## config.mk

```make
export PLATFORM = asap7
export DESIGN_NAME = pht_update_queue
export DESIGN_NICKNAME = d
export VERILOG_FILES = /design/src/rtl/pht_update_queue.sv
export SDC_FILE = /design/constraint.sdc
export NUM_CORES = 1
export LEC_CHECK = 0
export BUFFER_PORTS_ARGS = -buffer_cell BUFx2_ASAP7_75t_R
export CAP_MARGIN = 20
export CORE_ASPECT_RATIO = 1.5
export CORE_UTILIZATION = 50
export CORNER = TC
export CTS_BUF_LIST = BUFx4_ASAP7_75t_R BUFx8_ASAP7_75t_R
export CTS_CLUSTER_DIAMETER = 50
export CTS_CLUSTER_SIZE = 20
export DETAILED_ROUTE_END_ITERATION = 6
export PLACE_DENSITY = 0.68
export SYNTH_ARGS = -nofsm -noshare
export SYNTH_HDL_FRONTEND = slang
export SYNTH_SLANG_ARGS = --single-unit
```

## constraint.sdc

```tcl
# times in ps, capacitances in fF
create_clock -name clk -period 1346 [get_ports clk]
set_input_delay 67.3 -clock clk [delete_from_list [all_inputs] [get_ports clk]]
set_output_delay 67.3 -clock clk [all_outputs]
set_load 5 [all_outputs]
```

## src/rtl/pht_update_queue.sv

```systemverilog
// Queue between branch resolution and the PHT write ports; computes saturating counter updates
// and pairs writes only across banks. Optional PHT_UPD_MERGE_EN merges same-index head pairs.
module pht_update_queue #(
   parameter int unsigned DEPTH      = 8,
   parameter int unsigned IN_WIDTH   = 2,
   parameter int unsigned OUT_WIDTH  = 2,
   parameter int unsigned ADDR_WIDTH = 32,
   parameter int unsigned IDX_WIDTH  = 9,
   parameter int unsigned HIST_WIDTH = 2,
   parameter int unsigned CTR_WIDTH  = 2,
   parameter int unsigned ENT_WIDTH  = (2**HIST_WIDTH)*CTR_WIDTH
) (
   input  logic                            clk,
   input  logic                            rstN,
   input  logic [IN_WIDTH-1:0]             inValid,
   input  logic [IN_WIDTH-1:0]             inCondBr,
   input  logic [IN_WIDTH*IDX_WIDTH-1:0]   inIdx,
   input  logic [IN_WIDTH*HIST_WIDTH-1:0]  inHist,
   input  logic [IN_WIDTH*ENT_WIDTH-1:0]   inPrevEnt,
   input  logic [IN_WIDTH-1:0]             inTaken,
   output logic                            inReady,
   input  logic                            outStall,
   output logic [OUT_WIDTH-1:0]            phtWE,
   output logic [OUT_WIDTH*IDX_WIDTH-1:0]  phtWA,
   output logic [OUT_WIDTH*ENT_WIDTH-1:0]  phtWV,
   output logic                            overflow,
   output logic [$clog2(DEPTH):0]          occupancy
);

   localparam int unsigned PTR_W = $clog2(DEPTH);
   localparam int unsigned CNT_W = PTR_W + 1;

   if (DEPTH < 2*IN_WIDTH || OUT_WIDTH != 2 || IDX_WIDTH > ADDR_WIDTH) begin : gBadCfg
      $error("pht_update_queue: unsupported parameter set");
   end

   logic [IDX_WIDTH-1:0]  qIdx   [DEPTH];
   logic [HIST_WIDTH-1:0] qHist  [DEPTH];
   logic [ENT_WIDTH-1:0]  qEnt   [DEPTH];
   logic                  qTaken [DEPTH];

   logic [PTR_W-1:0] head, tail, head1;
   logic [CNT_W-1:0] count, enqCnt, popCnt;
   logic [IN_WIDTH-1:0] qual, wrEn;
   logic [PTR_W-1:0] wrPtr [IN_WIDTH];
   logic pop0, pop1, mergeTwo, samePair;
   logic [ENT_WIDTH-1:0] wv0, wv1;

   function automatic logic [ENT_WIDTH-1:0] updEnt(input logic [ENT_WIDTH-1:0] ent,
                                                   input logic [HIST_WIDTH-1:0] h,
                                                   input logic tk);
      logic [CTR_WIDTH-1:0] c;
      logic [ENT_WIDTH-1:0] r;
      r = ent;
      c = ent[h*CTR_WIDTH +: CTR_WIDTH];
      if (tk) begin
         if (c != '1) c = c + CTR_WIDTH'(1);
      end else if (c != '0) begin
         c = c - CTR_WIDTH'(1);
      end
      r[h*CTR_WIDTH +: CTR_WIDTH] = c;
      return r;
   endfunction

   assign qual      = inValid & inCondBr;
   assign inReady   = count <= CNT_W'(DEPTH - IN_WIDTH);
   assign occupancy = count;

   // Qualifying lanes are packed in lane order onto consecutive tail slots.
   always_comb begin
      enqCnt = '0;
      for (int unsigned i = 0; i < IN_WIDTH; i++) begin
         wrEn[i]  = 1'b0;
         wrPtr[i] = tail + enqCnt[PTR_W-1:0];
         if (qual[i] && inReady) begin
            wrEn[i] = 1'b1;
            enqCnt  = enqCnt + CNT_W'(1);
         end
      end
   end

   always_ff @(posedge clk) begin
      for (int unsigned i = 0; i < IN_WIDTH; i++) begin
         if (wrEn[i]) begin
            qIdx[wrPtr[i]]   <= inIdx[i*IDX_WIDTH +: IDX_WIDTH];
            qHist[wrPtr[i]]  <= inHist[i*HIST_WIDTH +: HIST_WIDTH];
            qEnt[wrPtr[i]]   <= inPrevEnt[i*ENT_WIDTH +: ENT_WIDTH];
            qTaken[wrPtr[i]] <= inTaken[i];
         end
      end
   end

   // Head+1 only leaves with the head when it lands in the other bank (or merges).
   always_comb begin
      head1    = head + PTR_W'(1);
      pop0     = 1'b0;
      pop1     = 1'b0;
      mergeTwo = 1'b0;
      samePair = 1'b0;
`ifdef PHT_UPD_MERGE_EN
      samePair = qIdx[head] == qIdx[head1];
`endif
      if (!outStall && count != '0) pop0 = 1'b1;
      if (!outStall && count >= CNT_W'(2)) begin
         if (samePair) mergeTwo = 1'b1;
         else if (qIdx[head][0] != qIdx[head1][0]) pop1 = 1'b1;
      end
      wv0 = updEnt(qEnt[head], qHist[head], qTaken[head]);
      if (mergeTwo) wv0 = updEnt(wv0, qHist[head1], qTaken[head1]);
      wv1 = updEnt(qEnt[head1], qHist[head1], qTaken[head1]);
      popCnt = CNT_W'(pop0) + CNT_W'(pop1 | mergeTwo);
   end

   always_ff @(posedge clk or negedge rstN) begin
      if (!rstN) begin
         head     <= '0;
         tail     <= '0;
         count    <= '0;
         overflow <= 1'b0;
      end else begin
         head  <= head + popCnt[PTR_W-1:0];
         tail  <= tail + enqCnt[PTR_W-1:0];
         count <= count + enqCnt - popCnt;
         if (!inReady && (|qual)) overflow <= 1'b1;
      end
   end

   always_ff @(posedge clk or negedge rstN) begin
      if (!rstN) begin
         phtWE <= '0;
         phtWA <= '0;
         phtWV <= '0;
      end else begin
         phtWE <= {pop1, pop0};
         if (pop0) begin
            phtWA[0 +: IDX_WIDTH] <= qIdx[head];
            phtWV[0 +: ENT_WIDTH] <= wv0;
         end
         if (pop1) begin
            phtWA[IDX_WIDTH +: IDX_WIDTH] <= qIdx[head1];
            phtWV[ENT_WIDTH +: ENT_WIDTH] <= wv1;
         end
      end
   end

endmodule

```

==> impl.org, run 1 <==
** STA
- Final critical delay including setup and external delays :: 668 ps
- Max transition margin :: 0.176
- The worst path meets setup with 678 ps of slack.
- Hold Vio Cnt, Final :: 0
- For the pin with the worst max-slew slack, the measured transition is 264 ps.
- Post-Route Skew :: 7.77 ps
- Setup violations remaining at the end of the flow were counted as 0.
- The number of max-slew violations in the final report came to 0.
- Timing would allow up to 1500 MHz.
- After routing, the total negative slack on setup checks comes to 0 ps.
- Setup repair after global routing left no endpoint under its margin.
- Hold timing on the final database bottoms out at a slack of 16.1 ps.
- Of the available clock period, the critical path in the final layout requires 0.496.

** Critical path
- Category of the critical setup timing path :: reg -> reg
- In this design, the critical path's most frequently occurring cell is FAx1_ASAP7_75t_R.
- Worst Path Max Fanout :: 86
- Type of origin of the critical path :: flip-flop
- Required time worst endpoint :: 1413 ps
- Data on the critical path arrives at its endpoint at 735 ps.
- STA classifies the critical path endpoint as a flip-flop.
- Critical Path Slowest Stage Cell :: INVx2_ASAP7_75t_R
- Longest individual stage delay on the worst path :: 91 ps
- Crit-path cells :: BUFx6f, INVx2, AND3x1, OR4x1, NAND2x1, XNOR2x2, AND2x4, INVx1, FAx1, FAx1, FAx1, MAJx2, INVx1

** Layout
- The layout has 1943 filler cells.
- The number of antenna diodes in the final layout is 0.
- P&R area growth vs syn :: 5.41%
- Total number of nets in the final design :: 1530
- Leaving out fill and tap cells, the most frequent cell in the layout is INVx1_ASAP7_75t_R.
- Of the cells placed in the final design, the portion with a size suffix greater than 1 is 0.272.
- Leaving out fill and tap cells, the most frequent cells in the layout are 173 x INVx1_ASAP7_75t_R, 160 x DFFHQNx1_ASAP7_75t_R, 157 x NAND2x1_ASAP7_75t_R.
- Storage cell area :: 64.5 µm²
- Final cell count without fillers :: 1654
- Summing all multi-input logic gate instances after layout gives 97.5 µm².

** Placement
- Detailed placement finished with a half-perimeter wire length of 3160 µm.
- Setup WS pre-CTS :: 670 ps
- In this run, placement finished with an instance count of 1633.
- Port Buffer Count :: 88
- Final GP Congestion :: 0.589

** Run status
- The flow ran to the end, and the final reports show no timing, DRC or antenna violations.

** GRT
- Vias in the first global route :: 12100
- Wire length of the first global-routing pass :: 7210 µm
- Overflow after GRT :: 0
- Entering global routing, the biggest net connects 114 pins.
- Overall routing resource usage :: 0.133

** Floorplan
- In this run the core area contains 85 standard-cell rows.
- The die is 17.4 µm wide.
- The initial utilization of the core area, before any placement, comes to 0.506.
- The floorplan step defined a core boundary enclosing 353 µm².
- Measured along the y axis, the die boundary spans 25.2 µm.
- Area of the die :: 439 µm²
- During I/O placement, the number of pins put on the boundary was 89.

** Clock network
- Clock-pin slew on the worst setup and hold paths :: 24 ps
- Cts hold-fix bufs :: 0
- TritonCTS built the clock tree.
- TritonCTS sink count :: 207
- Clock Tree Root :: BUFx8_ASAP7_75t_R
- CTS built an H-tree with a depth of 1.
- After clock tree synthesis, the repair step resized 0 gates.
- In this run, CTS created clock tree buffers numbering 14.
- The clock passes through at most 3 buffers.
- Setup bufs post-CTS :: 0
- At the later pin of the worst-skew pair, clock insertion delay measures 81 ps.

** Pwr
- Pleak :: 0.138 µW
- IR analysis of the VDD net gives a maximum drop of 0.00359 V.
- Areal power density over the cells :: 7060 nW/µm²
- The design draws 1330 µW.

** Detailed routing
- Iteration count of the initial detailed-routing pass :: 5
- In this run the remaining antenna-violating nets after routing total 0.
- In the routed design, unresolved DRC markers number 0.
- For this block, the routed nets add up to 4950 µm of wire.
- Vias per std cell :: 8.47
- Vias :: 14000
- Average wire length per cell after detail routing :: 2.99 µm
- In this run, the number of DRC markers left after iteration 0 of detailed routing was 475.

** Hold path
- Hold Crit Class :: in -> async

** Logic synthesis
- Synthesis produced 1426 cells.
- Synth Register Bits :: 207
- Dominant cell type by area after synthesis :: DFFHQNx1_ASAP7_75t_R
- Yosys synthesis warning count :: 1
- Of the post-synthesis cell area, the dominant cell type holds 0.261.
- Main area contributors after synthesis :: DFFHQNx1_ASAP7_75t_R 26%, DFFASRHQNx1_ASAP7_75t_R 10%, OA211x2_ASAP7_75t_R 8.6%
- The share of the Yosys chip area taken by registers is 0.361.
- In this run the mean area of a mapped cell was 0.125 µm².
- The synthesized netlist occupies a cell area of 179 µm².
- Unique cell type count in the Yosys netlist :: 40

** Flow run
- Across the run, the number of max-cap violations was 0.
==> per-stage QoR <==
step	cell area, µm²	utilization
after detailed placement	185	0.524
after global routing	188	0.534
final	188	0.534
after CTS	188	0.534
after global placement	185	0.523
after floorplan	181	-
==> report_power, final <==
group          switching (µW)  total, µW  internal [µW]
Clock                    59.8        106           45.8
Sequential               77.7        431            353
Combinational             414        793            379
==> registers in the layout, indices dropped and copies added, names as in the netlist <==
name and cells:
qIdx 72, qEnt 64, phtWA 18, phtWV 16, qHist 16, qTaken 8
occupancy 4, head 3, tail 3, phtWE 2, overflow 1
==> per-layer routing <==
layer	track usage	wire length (µm)	up-vias
M7	0.000758	3	-
M5	0.0317	172	2
M2	0.280	1550	7776
M1	-	-	5060
M4	0.0184	514	140
M3	0.307	2700	1033
M6	0	0	2
==> path summary, 6_finish.rpt <==
| kind | from | to | slack [ps] | cells after the start |
|---|---|---|---|---|
| setup / recovery | head[0]$_DFF_PN0_ | occupancy[3]$_DFF_PN0_ | 678 | 13 |
| hold / removal | rstN | phtWA[13]$_DFFE_PN0P_ | 16 | 1 |
| setup reg to reg | head[0]$_DFF_PN0_ | occupancy[3]$_DFF_PN0_ | 678 | 13 |
| hold reg to reg | qEnt[3][7]$_DFFE_PP_ | qEnt[3][7]$_DFFE_PP_ | 53 | 1 |
| max in group asynchronous | rstN | phtWV[7]$_DFFE_PN0P_ | 1275 | 1 |
| min in group clk | inHist[1] | qHist[2][1]$_DFFE_PP_ | 20 | 2 |
==> synth_stat cells <==
cell type and count:
AND3x1_ASAP7_75t_R 28, NOR3x1_ASAP7_75t_R 4, AO221x1_ASAP7_75t_R 95, BUFx3_ASAP7_75t_R 19, FAx1_ASAP7_75t_R 4, OA21x2_ASAP7_75t_R 46, AND2x2_ASAP7_75t_R 53, AO211x2_ASAP7_75t_R 3
OA222x2_ASAP7_75t_R 1, AND4x1_ASAP7_75t_R 11, OA211x2_ASAP7_75t_R 132, OAI22x1_ASAP7_75t_R 3, AOI21x1_ASAP7_75t_R 24, XOR2x2_ASAP7_75t_R 2, AOI22x1_ASAP7_75t_R 1, TIEHIx1_ASAP7_75t_R 1
AO21x1_ASAP7_75t_R 111, NOR2x1_ASAP7_75t_R 93, OA31x2_ASAP7_75t_R 1, OA22x2_ASAP7_75t_R 6, OAI21x1_ASAP7_75t_R 16, AO22x1_ASAP7_75t_R 21, AND2x4_ASAP7_75t_R 1, BUFx6f_ASAP7_75t_R 3
OR2x2_ASAP7_75t_R 16, NAND3x1_ASAP7_75t_R 1, BUFx4f_ASAP7_75t_R 1, INVx1_ASAP7_75t_R 175, XNOR2x2_ASAP7_75t_R 10, OR4x1_ASAP7_75t_R 2, AO32x1_ASAP7_75t_R 27, OR3x1_ASAP7_75t_R 54
BUFx12f_ASAP7_75t_R 1, AOI211x1_ASAP7_75t_R 2, DFFASRHQNx1_ASAP7_75t_R 47, DFFHQNx1_ASAP7_75t_R 160, OR3x2_ASAP7_75t_R 1, MAJx2_ASAP7_75t_R 1, BUFx2_ASAP7_75t_R 92, NAND2x1_ASAP7_75t_R 157
==> kinds of logic (layout without fill, tap and decap cells) <==
logic type      count (synthesis)  after routing  share of synthesized area
compound gates                489            489                      0.319
simple gates                  421            421                      0.209
buf+inv                       291            303                     0.0942
flops                         207            207                      0.361
xor+xnor                       12             12                     0.0108
fa+ha+maj                       5              5                    0.00530
other cells                     1             47                   0.000245
==> worst max-delay path, delay by kind of cell (launching register included) <==
kind / cells / cell delay, ps
adder cells (fa/ha/maj): 4 / 181
flip-flops: 1 / 61
AND/OR/NAND/NOR: 4 / 140
buffers and inverters: 4 / 213
XOR/XNOR: 1 / 43
==> area by class of cell <==
class                      count  share of cell area
multi-input combinational    927               0.517
timing repair buffer         107              0.0441
clock buffer                  20              0.0166
tie                           47              0.0109
clock inverter                 1             0.00217
inverter                     175              0.0408
sequential                   207               0.342
tap                          170              0.0263
No activity file was read; power rests on OpenSTA's default activity.
==> run 2, diff against run 1 <==
PLACE_DENSITY = 0.7   (was 0.68)
clock period = 602 ps   (was 1346 ps; I/O delays follow)
==> run 2 against run 1 <==
The run now ends with max-slew violations unresolved. Via count up 3.1%. Clock-buffer cell count down 1. Global-route usage up 0.39 points. Sequential cell count unchanged. Largest power group unchanged.
==> impl.org, run 2 (synthesized netlist as in run 1, its figures left out) <==
** Run status
- Status: finished with violations (was finished clean).
- Violations in the final reports :: max-slew violations

** Placement
- The post-placement cell area came to 186 µm² (was 185 µm²).
- The count of buffers from port buffering is 88 (unchanged).
- Post-DP HPWL :: 3230 µm (was 3160 µm)
- Final GP Congestion :: 0.596 (was 0.589)

** Layout
- Max reg flops :: 72 (unchanged)
- The number of antenna repair diodes came to 0 (unchanged).
- Total number of nets in the final design :: 1642 (was 1530)
- Area of the multi-input gates :: 97.5 µm² (unchanged)
- The filler cell count was 1909 (was 1943).
- The fraction of layout cells with a size suffix above 1 came to 0.322 (was 0.272).
- Storage cell area :: 64.5 µm² (unchanged)
- Most common library cell in the layout ignoring fill and taps :: BUFx2_ASAP7_75t_R (was INVx1_ASAP7_75t_R)
- Highest-count cells in the layout ignoring fill and taps :: 185 x BUFx2_ASAP7_75t_R, 173 x INVx1_ASAP7_75t_R, 160 x DFFHQNx1_ASAP7_75t_R (was 173 x INVx1_ASAP7_75t_R, 160 x DFFHQNx1_ASAP7_75t_R, 157 x NAND2x1_ASAP7_75t_R)
- The cell area after layout was 197 µm² (was 188 µm²).
- The area added between synthesis and finish was 10.1% (was 5.41%).

** Detailed routing
- Vias :: 14500 (was 14000)
- Average wire length per cell after detail routing :: 2.90 µm (was 2.99 µm)
- DRC marker count from the first detailed-route iteration :: 472 (was 475)
- Total detailed-routing wirelength :: 5120 µm (was 4950 µm)
- DRC violation count after routing :: 0 (unchanged)
- Detail Route Antenna Nets :: 0 (unchanged)
- The via-per-instance ratio came to 8.19 (was 8.47).
- The number of detailed-routing iterations run before antenna repair is 4 (was 5).

** STA
- Post-Route Skew :: 5.92 ps (was 7.77 ps)
- The final hold violation count is 0 (unchanged).
- Setup TNS :: 0 ps (unchanged)
- The final critical delay including setup and external delays was 573 ps (was 668 ps).
- The share of the clock period used by the worst path after layout was 0.952 (was 0.496).
- Maximum clock frequency :: 1740 MHz (was 1500 MHz)
- Unrepaired setup endpoints after global routing :: false (unchanged)
- The number of setup violations in the final report is 0 (unchanged).
- Max transition margin :: -0.0183 (was 0.176)
- Max-slew violation count :: 32 (was 0)
- The transition time at the pin with the least slew margin was 326 ps (was 264 ps).

** Pwr
- Areal power density over the cells :: 15400 nW/µm² (was 7060 nW/µm²)
- Logic pwr share :: 0.603 (was 0.596)
- Pleak :: 0.147 µW (was 0.138 µW)
- The internal portion of total power is 1780 µW (was 779 µW).
- The proportion of power drawn by the clock network came to 0.078 (was 0.079).
- The worst-case vdd ir drop is 0.00811 V (was 0.00359 V).
- The part of the power in registers came to 0.319 (was 0.324).
- Reported net switching power :: 1250 µW (was 551 µW)
- The switching power share of the total came to 0.413 (was 0.414).

** Clock network
- TritonCTS clock tree :: done (unchanged)
- The buffer levels on the longest clock path was 3 (unchanged).
- The number of buffers inserted during clock tree synthesis is 14 (unchanged).
- The clock tree root buffer cell is BUFx8_ASAP7_75t_R (unchanged).
- Clock-pin slew on the worst setup and hold paths :: 26 ps (was 24 ps)
- H-Tree Depth :: 1 (unchanged)
- The source-to-sink clock delay at the later pin of the worst-skew pair is 82 ps (was 81 ps).
- The total number of clock tree sinks is 207 (unchanged).
- Count of instances resized after the clock tree is built :: 0 (unchanged)

** GRT
- Overall routing resource usage :: 0.137 (was 0.133)
- Vias in the first global route :: 12700 (was 12100)
- Overflow after GRT :: 0 (unchanged)
- Largest net degree at the start of global routing :: 142 (was 114)
- Wire length of the first global-routing pass :: 7430 µm (was 7210 µm)

** Floorplan
- The die boundary height was 25.2 µm (unchanged).
- The die extent in x was 17.4 µm (unchanged).
- The initial cell density of the core is 0.506 (unchanged).
- Core area :: 353 µm² (unchanged)
- Std-Cell Rows :: 85 (unchanged)
- The total I/O pin count is 89 (unchanged).
- The total die area came to 439 µm² (unchanged).

** Flow run
- The reported max-cap violation count was 0 (unchanged).

** Critical path
- Arrival time of the worst setup path :: 637 ps (was 735 ps)
- Type of origin of the critical path :: flip-flop (unchanged)
- Worst Path Max Fanout :: 141 (was 86)
- The critical path data required time came to 666 ps (was 1413 ps).
- Launch point of the worst reg-to-reg path :: head[2]$_DFF_PN0_ (was head[0]$_DFF_PN0_)
- The start point of the critical path is head[2]$_DFF_PN0_ (was head[0]$_DFF_PN0_).
- The sort of element at the end of the critical path was a flip-flop (unchanged).
- Count of cells along the worst register-to-register path :: 12 (was 13)
- The minimum setup slack among reg-to-reg paths was 29 ps (was 678 ps).
- Category of the critical setup timing path :: reg -> reg (unchanged)
- Critical path destination :: occupancy[3]$_DFF_PN0_ (unchanged)
- The worst reg2reg path endpoint is occupancy[3]$_DFF_PN0_ (unchanged).

** Hold path
- The path type of the worst min-delay path was in -> reg (was in -> async).
==> run 2: cell type report <==
class                   count  share of cell area
clock inverters             1             0.00207
inverters                 175              0.0390
flip-flops and latches    207               0.327
clock buffers              19              0.0154
well taps                 170              0.0252
multi-input cells         927               0.495
repair buffers            219              0.0857
tie cells                  47              0.0104
==> run 2: worst max-delay path, stage by stage (launching register included) <==
cell and delay, ps:
DFFASRHQNx1_ASAP7_75t_R 66, BUFx10_ASAP7_75t_R 34, XNOR2x2_ASAP7_75t_R 62, OR3x1_ASAP7_75t_R 32
NAND2x1_ASAP7_75t_R 20, XNOR2x2_ASAP7_75t_R 44, AND2x4_ASAP7_75t_R 39, INVx1_ASAP7_75t_R 29
FAx1_ASAP7_75t_R 63, FAx1_ASAP7_75t_R 41, FAx1_ASAP7_75t_R 27, MAJx2_ASAP7_75t_R 32
INVx1_ASAP7_75t_R 9
==> run 2: per-layer routing <==
| metal | vias to the layer above | wire length, µm | track usage |
|---|---|---|---|
| M2 | 7954 | 1570 | 0.280 |
| M7 | - | 0 | 0 |
| M4 | 127 | 550 | 0.0191 |
| M3 | 1088 | 2830 | 0.323 |
| M5 | 0 | 164 | 0.0314 |
| M1 | 5283 | - | - |
| M6 | 0 | 0 | 0 |
==> run 2: metrics by stage <==
step	util	setup WS [ps]	cells	hold slack, ps	total power [µW]
floorplan	-	94.2	1472	8.94	2520
global placement	0.527	45.9	1645	52.8	2730
detailed placement	0.527	42.7	1646	53.8	2740
CTS	0.555	36.4	1754	0.159	2990
global route	0.558	11.7	1765	0.511	3120
finish	0.558	28.9	1765	3.54	3030
==> run 2: how the worst min path moves through the flow <==
stage                           endpoint  slack, ps  depth (start not counted)                  from
CTS                 qEnt[1][7]$_DFFE_PP_        0.2                          3          inPrevEnt[7]
detailed placement  qEnt[3][6]$_DFFE_PP_         54                          1  qEnt[3][6]$_DFFE_PP_
global placement    qEnt[3][6]$_DFFE_PP_         53                          1  qEnt[3][6]$_DFFE_PP_
finish              qEnt[0][4]$_DFFE_PP_          4                          3          inPrevEnt[4]
floorplan              head[0]$_DFF_PN0_          9                          0                  rstN
global route         qTaken[1]$_DFFE_PP_        0.5                          3            inTaken[1]
==> run 2: power groups by stage <==
stage / logic [µW] / registers (µW) / clock network (µW)
3_5_place_dp: 1760 / 985 / 0
2_1_floorplan: 1560 / 955 / 0
5_1_grt: 1890 / 980 / 246
6_report: 1830 / 968 / 235
4_1_cts: 1790 / 968 / 234
3_3_place_gp: 1740 / 985 / 0
==> run 2: what timing repair did <==
action / 4_1_cts / 5_1_grt
endpoints found under the setup margin: 0 / 2
hold buffers: 88 / 9
hold endpoints to repair: 192 / 12
setup buffers: 0 / 2
==> run 3, diff against run 2 <==
GPL_TIMING_DRIVEN = 0   (was not set)
PLACE_DENSITY = 0.68   (was 0.7)
clock period = 539 ps   (was 602 ps; I/O delays follow)
==> run 3 against run 2 <==
Register-to-register slack lost 11 ps. Critical path type unchanged. Highest routed layer unchanged. The flow now finishes without violations. Via count is 4.5% higher. Fmax up 9.9%. Clock-buffer cell count is 1 higher. Wire length up 9.3%.
==> impl.org, run 3 (synthesized netlist as in run 1, its figures left out) <==
** Clock network
- The clock transition at the registers of the reported paths came to 24 ps (was 26 ps).
- H-Tree Depth :: 1 (unchanged)
- The buffer levels on the longest clock path was 3 (unchanged).
- Worst skew pair latency :: 84 ps (was 82 ps)
- TritonCTS clock tree :: done (unchanged)
- The clock tree root buffer cell is BUFx8_ASAP7_75t_R (unchanged).
- TritonCTS sink count :: 207 (unchanged)
- Clock buffers created by TritonCTS :: 14 (unchanged)

** STA
- Final number of setup-violating endpoints :: 0 (unchanged)
- The remaining max-slew budget at the tightest pin is 0.268 (was -0.0183).
- The number of max-slew violations in the final report is 0 (was 32).
- Unrepaired setup endpoints after global routing: false (unchanged).
- Post-Route Skew :: 6.56 ps (was 5.92 ps)
- Final critical delay including setup and external delays :: 521 ps (was 573 ps)
- The smallest setup slack after layout is 17.7 ps (was 28.9 ps).
- The share of the clock period used by the worst path after layout came to 0.967 (was 0.952).
- Hold Vio Cnt, Final :: 0 (unchanged)
- Maximum clock frequency :: 1920 MHz (was 1740 MHz)
- Worst-margin pin slew :: 234 ps (was 326 ps)

** Layout
- The number of flip-flops under the largest register name came to 72 (unchanged).
- The most common cell after layout, fill and taps aside is BUFx2_ASAP7_75t_R (unchanged).
- Total inserted antenna cells :: 0 (unchanged)
- Highest-count cells in the layout ignoring fill and taps :: 285 x BUFx2_ASAP7_75t_R, 174 x INVx1_ASAP7_75t_R, 160 x DFFHQNx1_ASAP7_75t_R (was 185 x BUFx2_ASAP7_75t_R, 173 x INVx1_ASAP7_75t_R, 160 x DFFHQNx1_ASAP7_75t_R)
- Fraction of layout instances using a drive strength above 1 :: 0.361 (was 0.322)
- Final Util :: 0.578 (was 0.558)
- The final net count is 1737 (was 1642).
- The area added between synthesis and finish is 14.1% (was 10.1%).

** Floorplan
- I/O pin count :: 89 (unchanged)
- The die boundary height is 25.2 µm (unchanged).
- The core outline area is 353 µm² (unchanged).
- Initial standard-cell utilization of the core :: 0.506 (unchanged)
- The die extent in x is 17.4 µm (unchanged).
- The number of rows in the core area was 85 (unchanged).
- The total die area is 439 µm² (unchanged).

** GRT
- Overall routing resource usage :: 0.150 (was 0.137)
- The total congestion overflow after global routing came to 0 (unchanged).
- Wire length of the first global-routing pass :: 8020 µm (was 7430 µm)
- The via count of the first global-routing pass came to 13600 (was 12700).
- Largest net degree at the start of global routing :: 46 (was 142)

** Pwr
- The worst-case vdd ir drop came to 0.00526 V (was 0.00811 V).
- Areal power density over the cells :: 17200 nW/µm² (was 15400 nW/µm²)
- Share of total power in sequential cells :: 0.309 (was 0.319)
- The part of the power in combinational logic is 0.615 (was 0.603).
- Net switching fraction of the power :: 0.417 (was 0.413)
- The leakage power of the design was 0.155 µW (was 0.147 µW).
- Internal power summed over all cells :: 2040 µW (was 1780 µW)
- The proportion of power drawn by the clock network was 0.076 (was 0.078).
- The switching power summed over all nets is 1460 µW (was 1250 µW).

** Placement
- The placer's final routability congestion estimate is 0.624 (was 0.596).
- Port Buffer Count :: 88 (unchanged)
- Setup WS pre-CTS :: -28.3 ps (was 42.7 ps)
- The HPWL after detailed placement came to 3930 µm (was 3230 µm).

** Hold path
- Hold path startpoint :: inIdx[15] (was inPrevEnt[4])
- The path type of the worst min-delay path is in -> reg (unchanged).

** Detailed routing
- Total detailed-routing wirelength :: 5590 µm (was 5120 µm)
- Detail Route Antenna Nets :: 0 (unchanged)
- Vias per std cell :: 8.11 (was 8.19)
- The number of detailed-routing iterations run before antenna repair came to 5 (was 4).
- Average wire length per cell after detail routing :: 3.00 µm (was 2.90 µm)
- Vias :: 15100 (was 14500)
- The detailed-route DRC error count is 0 (unchanged).
- DRC marker count from the first detailed-route iteration :: 517 (was 472)

** Critical path
- Worst Path Max Fanout :: 10 (was 141)
- The kind of start point of the critical path was a flip-flop (unchanged).
- Launch point of the worst reg-to-reg path :: head[1]$_DFF_PN0_ (was head[2]$_DFF_PN0_)
- The critical path data required time came to 607 ps (was 666 ps).
- The critical path's largest stage delay was 66 ps (about the same).
- Dominant delay contributor by cell family on the critical path :: adder cells (unchanged)
- The start point of the critical path is head[1]$_DFF_PN0_ (was head[2]$_DFF_PN0_).
- The kind of critical path is reg -> reg (unchanged).
- Critical Path Slowest Stage Cell :: DFFASRHQNx1_ASAP7_75t_R (unchanged)
- Critical Path Most Common Cell :: FAx1_ASAP7_75t_R (unchanged)
- Crit-path cells: BUFx3, BUFx3, OA211x2, OR3x1, NAND2x1, XNOR2x2, AND2x4, INVx2, BUFx6f, FAx1, FAx1, FAx1, MAJx2, INVx1 (was BUFx10, XNOR2x2, OR3x1, NAND2x1, XNOR2x2, AND2x4, INVx1, FAx1, FAx1, FAx1, MAJx2, INVx1).
- Arrival time of the worst setup path :: 589 ps (was 637 ps)
- Critical path capture point type :: flip-flop (unchanged)
- Buf/Inv on CP :: 5 (was 3)

** Run status
- Status: finished clean (was finished with violations).

** Flow run
- Max_cap viols :: 0 (unchanged)
-- run 3: final cells by class --
| class | count | area [µm²] |
|---|---|---|
| Clock buffer | 20 | 3.13 |
| Fill cell | 1998 | 149 |
| Timing Repair Buffer | 198 | 14.5 |
| Inverter | 175 | 7.67 |
| Tap cell | 170 | 4.96 |
| Multi-Input combinational cell | 927 | 97.5 |
| Tie cell | 47 | 2.06 |
| Sequential cell | 207 | 64.5 |
| Buffer | 116 | 9.30 |
| Clock inverter | 1 | 0.408 |
-- run 3: path summary, 6_finish.rpt --
path / endpoint / slack, ps / cells after the start
max: occupancy[3]$_DFF_PN0_ / 18 / 14
min: qIdx[1][6]$_DFFE_PP_ / 3 / 3
max reg2reg: occupancy[3]$_DFF_PN0_ / 18 / 14
min reg2reg: qEnt[3][7]$_DFFE_PP_ / 52 / 1
max in group asynchronous: tail[2]$_DFF_PN0_ / 452 / 4
min in group asynchronous: phtWA[13]$_DFFE_PN0P_ / 4 / 3
-- run 3: timing repair --
item                                    4_1_cts  5_1_grt
endpoints found under the hold margin       193        0
setup buffers                                 2        1
hold buffers                                107        0
pin swaps                                     3        3
cloned                                        0        0
endpoints found under the setup margin        2        2
gates resized for setup                       4        2
-- run 3: power by group through the flow --
stage,Clock (µW),Combinational (µW),Sequential (µW)
global placement,0,2060,1100
global route,278,2230,1090
CTS,266,2130,1080
floorplan,0,1740,1070
finish,268,2150,1080
detailed placement,0,2070,1100
-- run 3: per-stage QoR --
| stage | TNS [ps] | hold slack [ps] | total power [µW] | cell area, µm² | std cells |
|---|---|---|---|---|---|
| finish | 0 | 3.11 | 3500 | 204 | 1861 |
| global placement | -49.9 | 52.6 | 3160 | 192 | 1730 |
| global route | 0 | 1.52 | 3600 | 204 | 1861 |
| floorplan | 0 | 5.79 | 2810 | 181 | 1472 |
| detailed placement | -56.4 | 53.1 | 3170 | 192 | 1730 |
| CTS | 0 | 1.87 | 3470 | 204 | 1860 |
-- run 3: worst min-delay path, cell delays in order --
cell and delay (ps):
BUFx2_ASAP7_75t_R 15, BUFx2_ASAP7_75t_R 28, AO221x1_ASAP7_75t_R 29
-- run 3: routing by layer --
metal	track usage	wire, µm	part of all wire
M2	0.292	1630	0.29
M3	0.343	2970	0.53
M4	0.0206	610	0.11
M5	0.0640	377	0.067
M6	0	0	0
M7	0	0	0
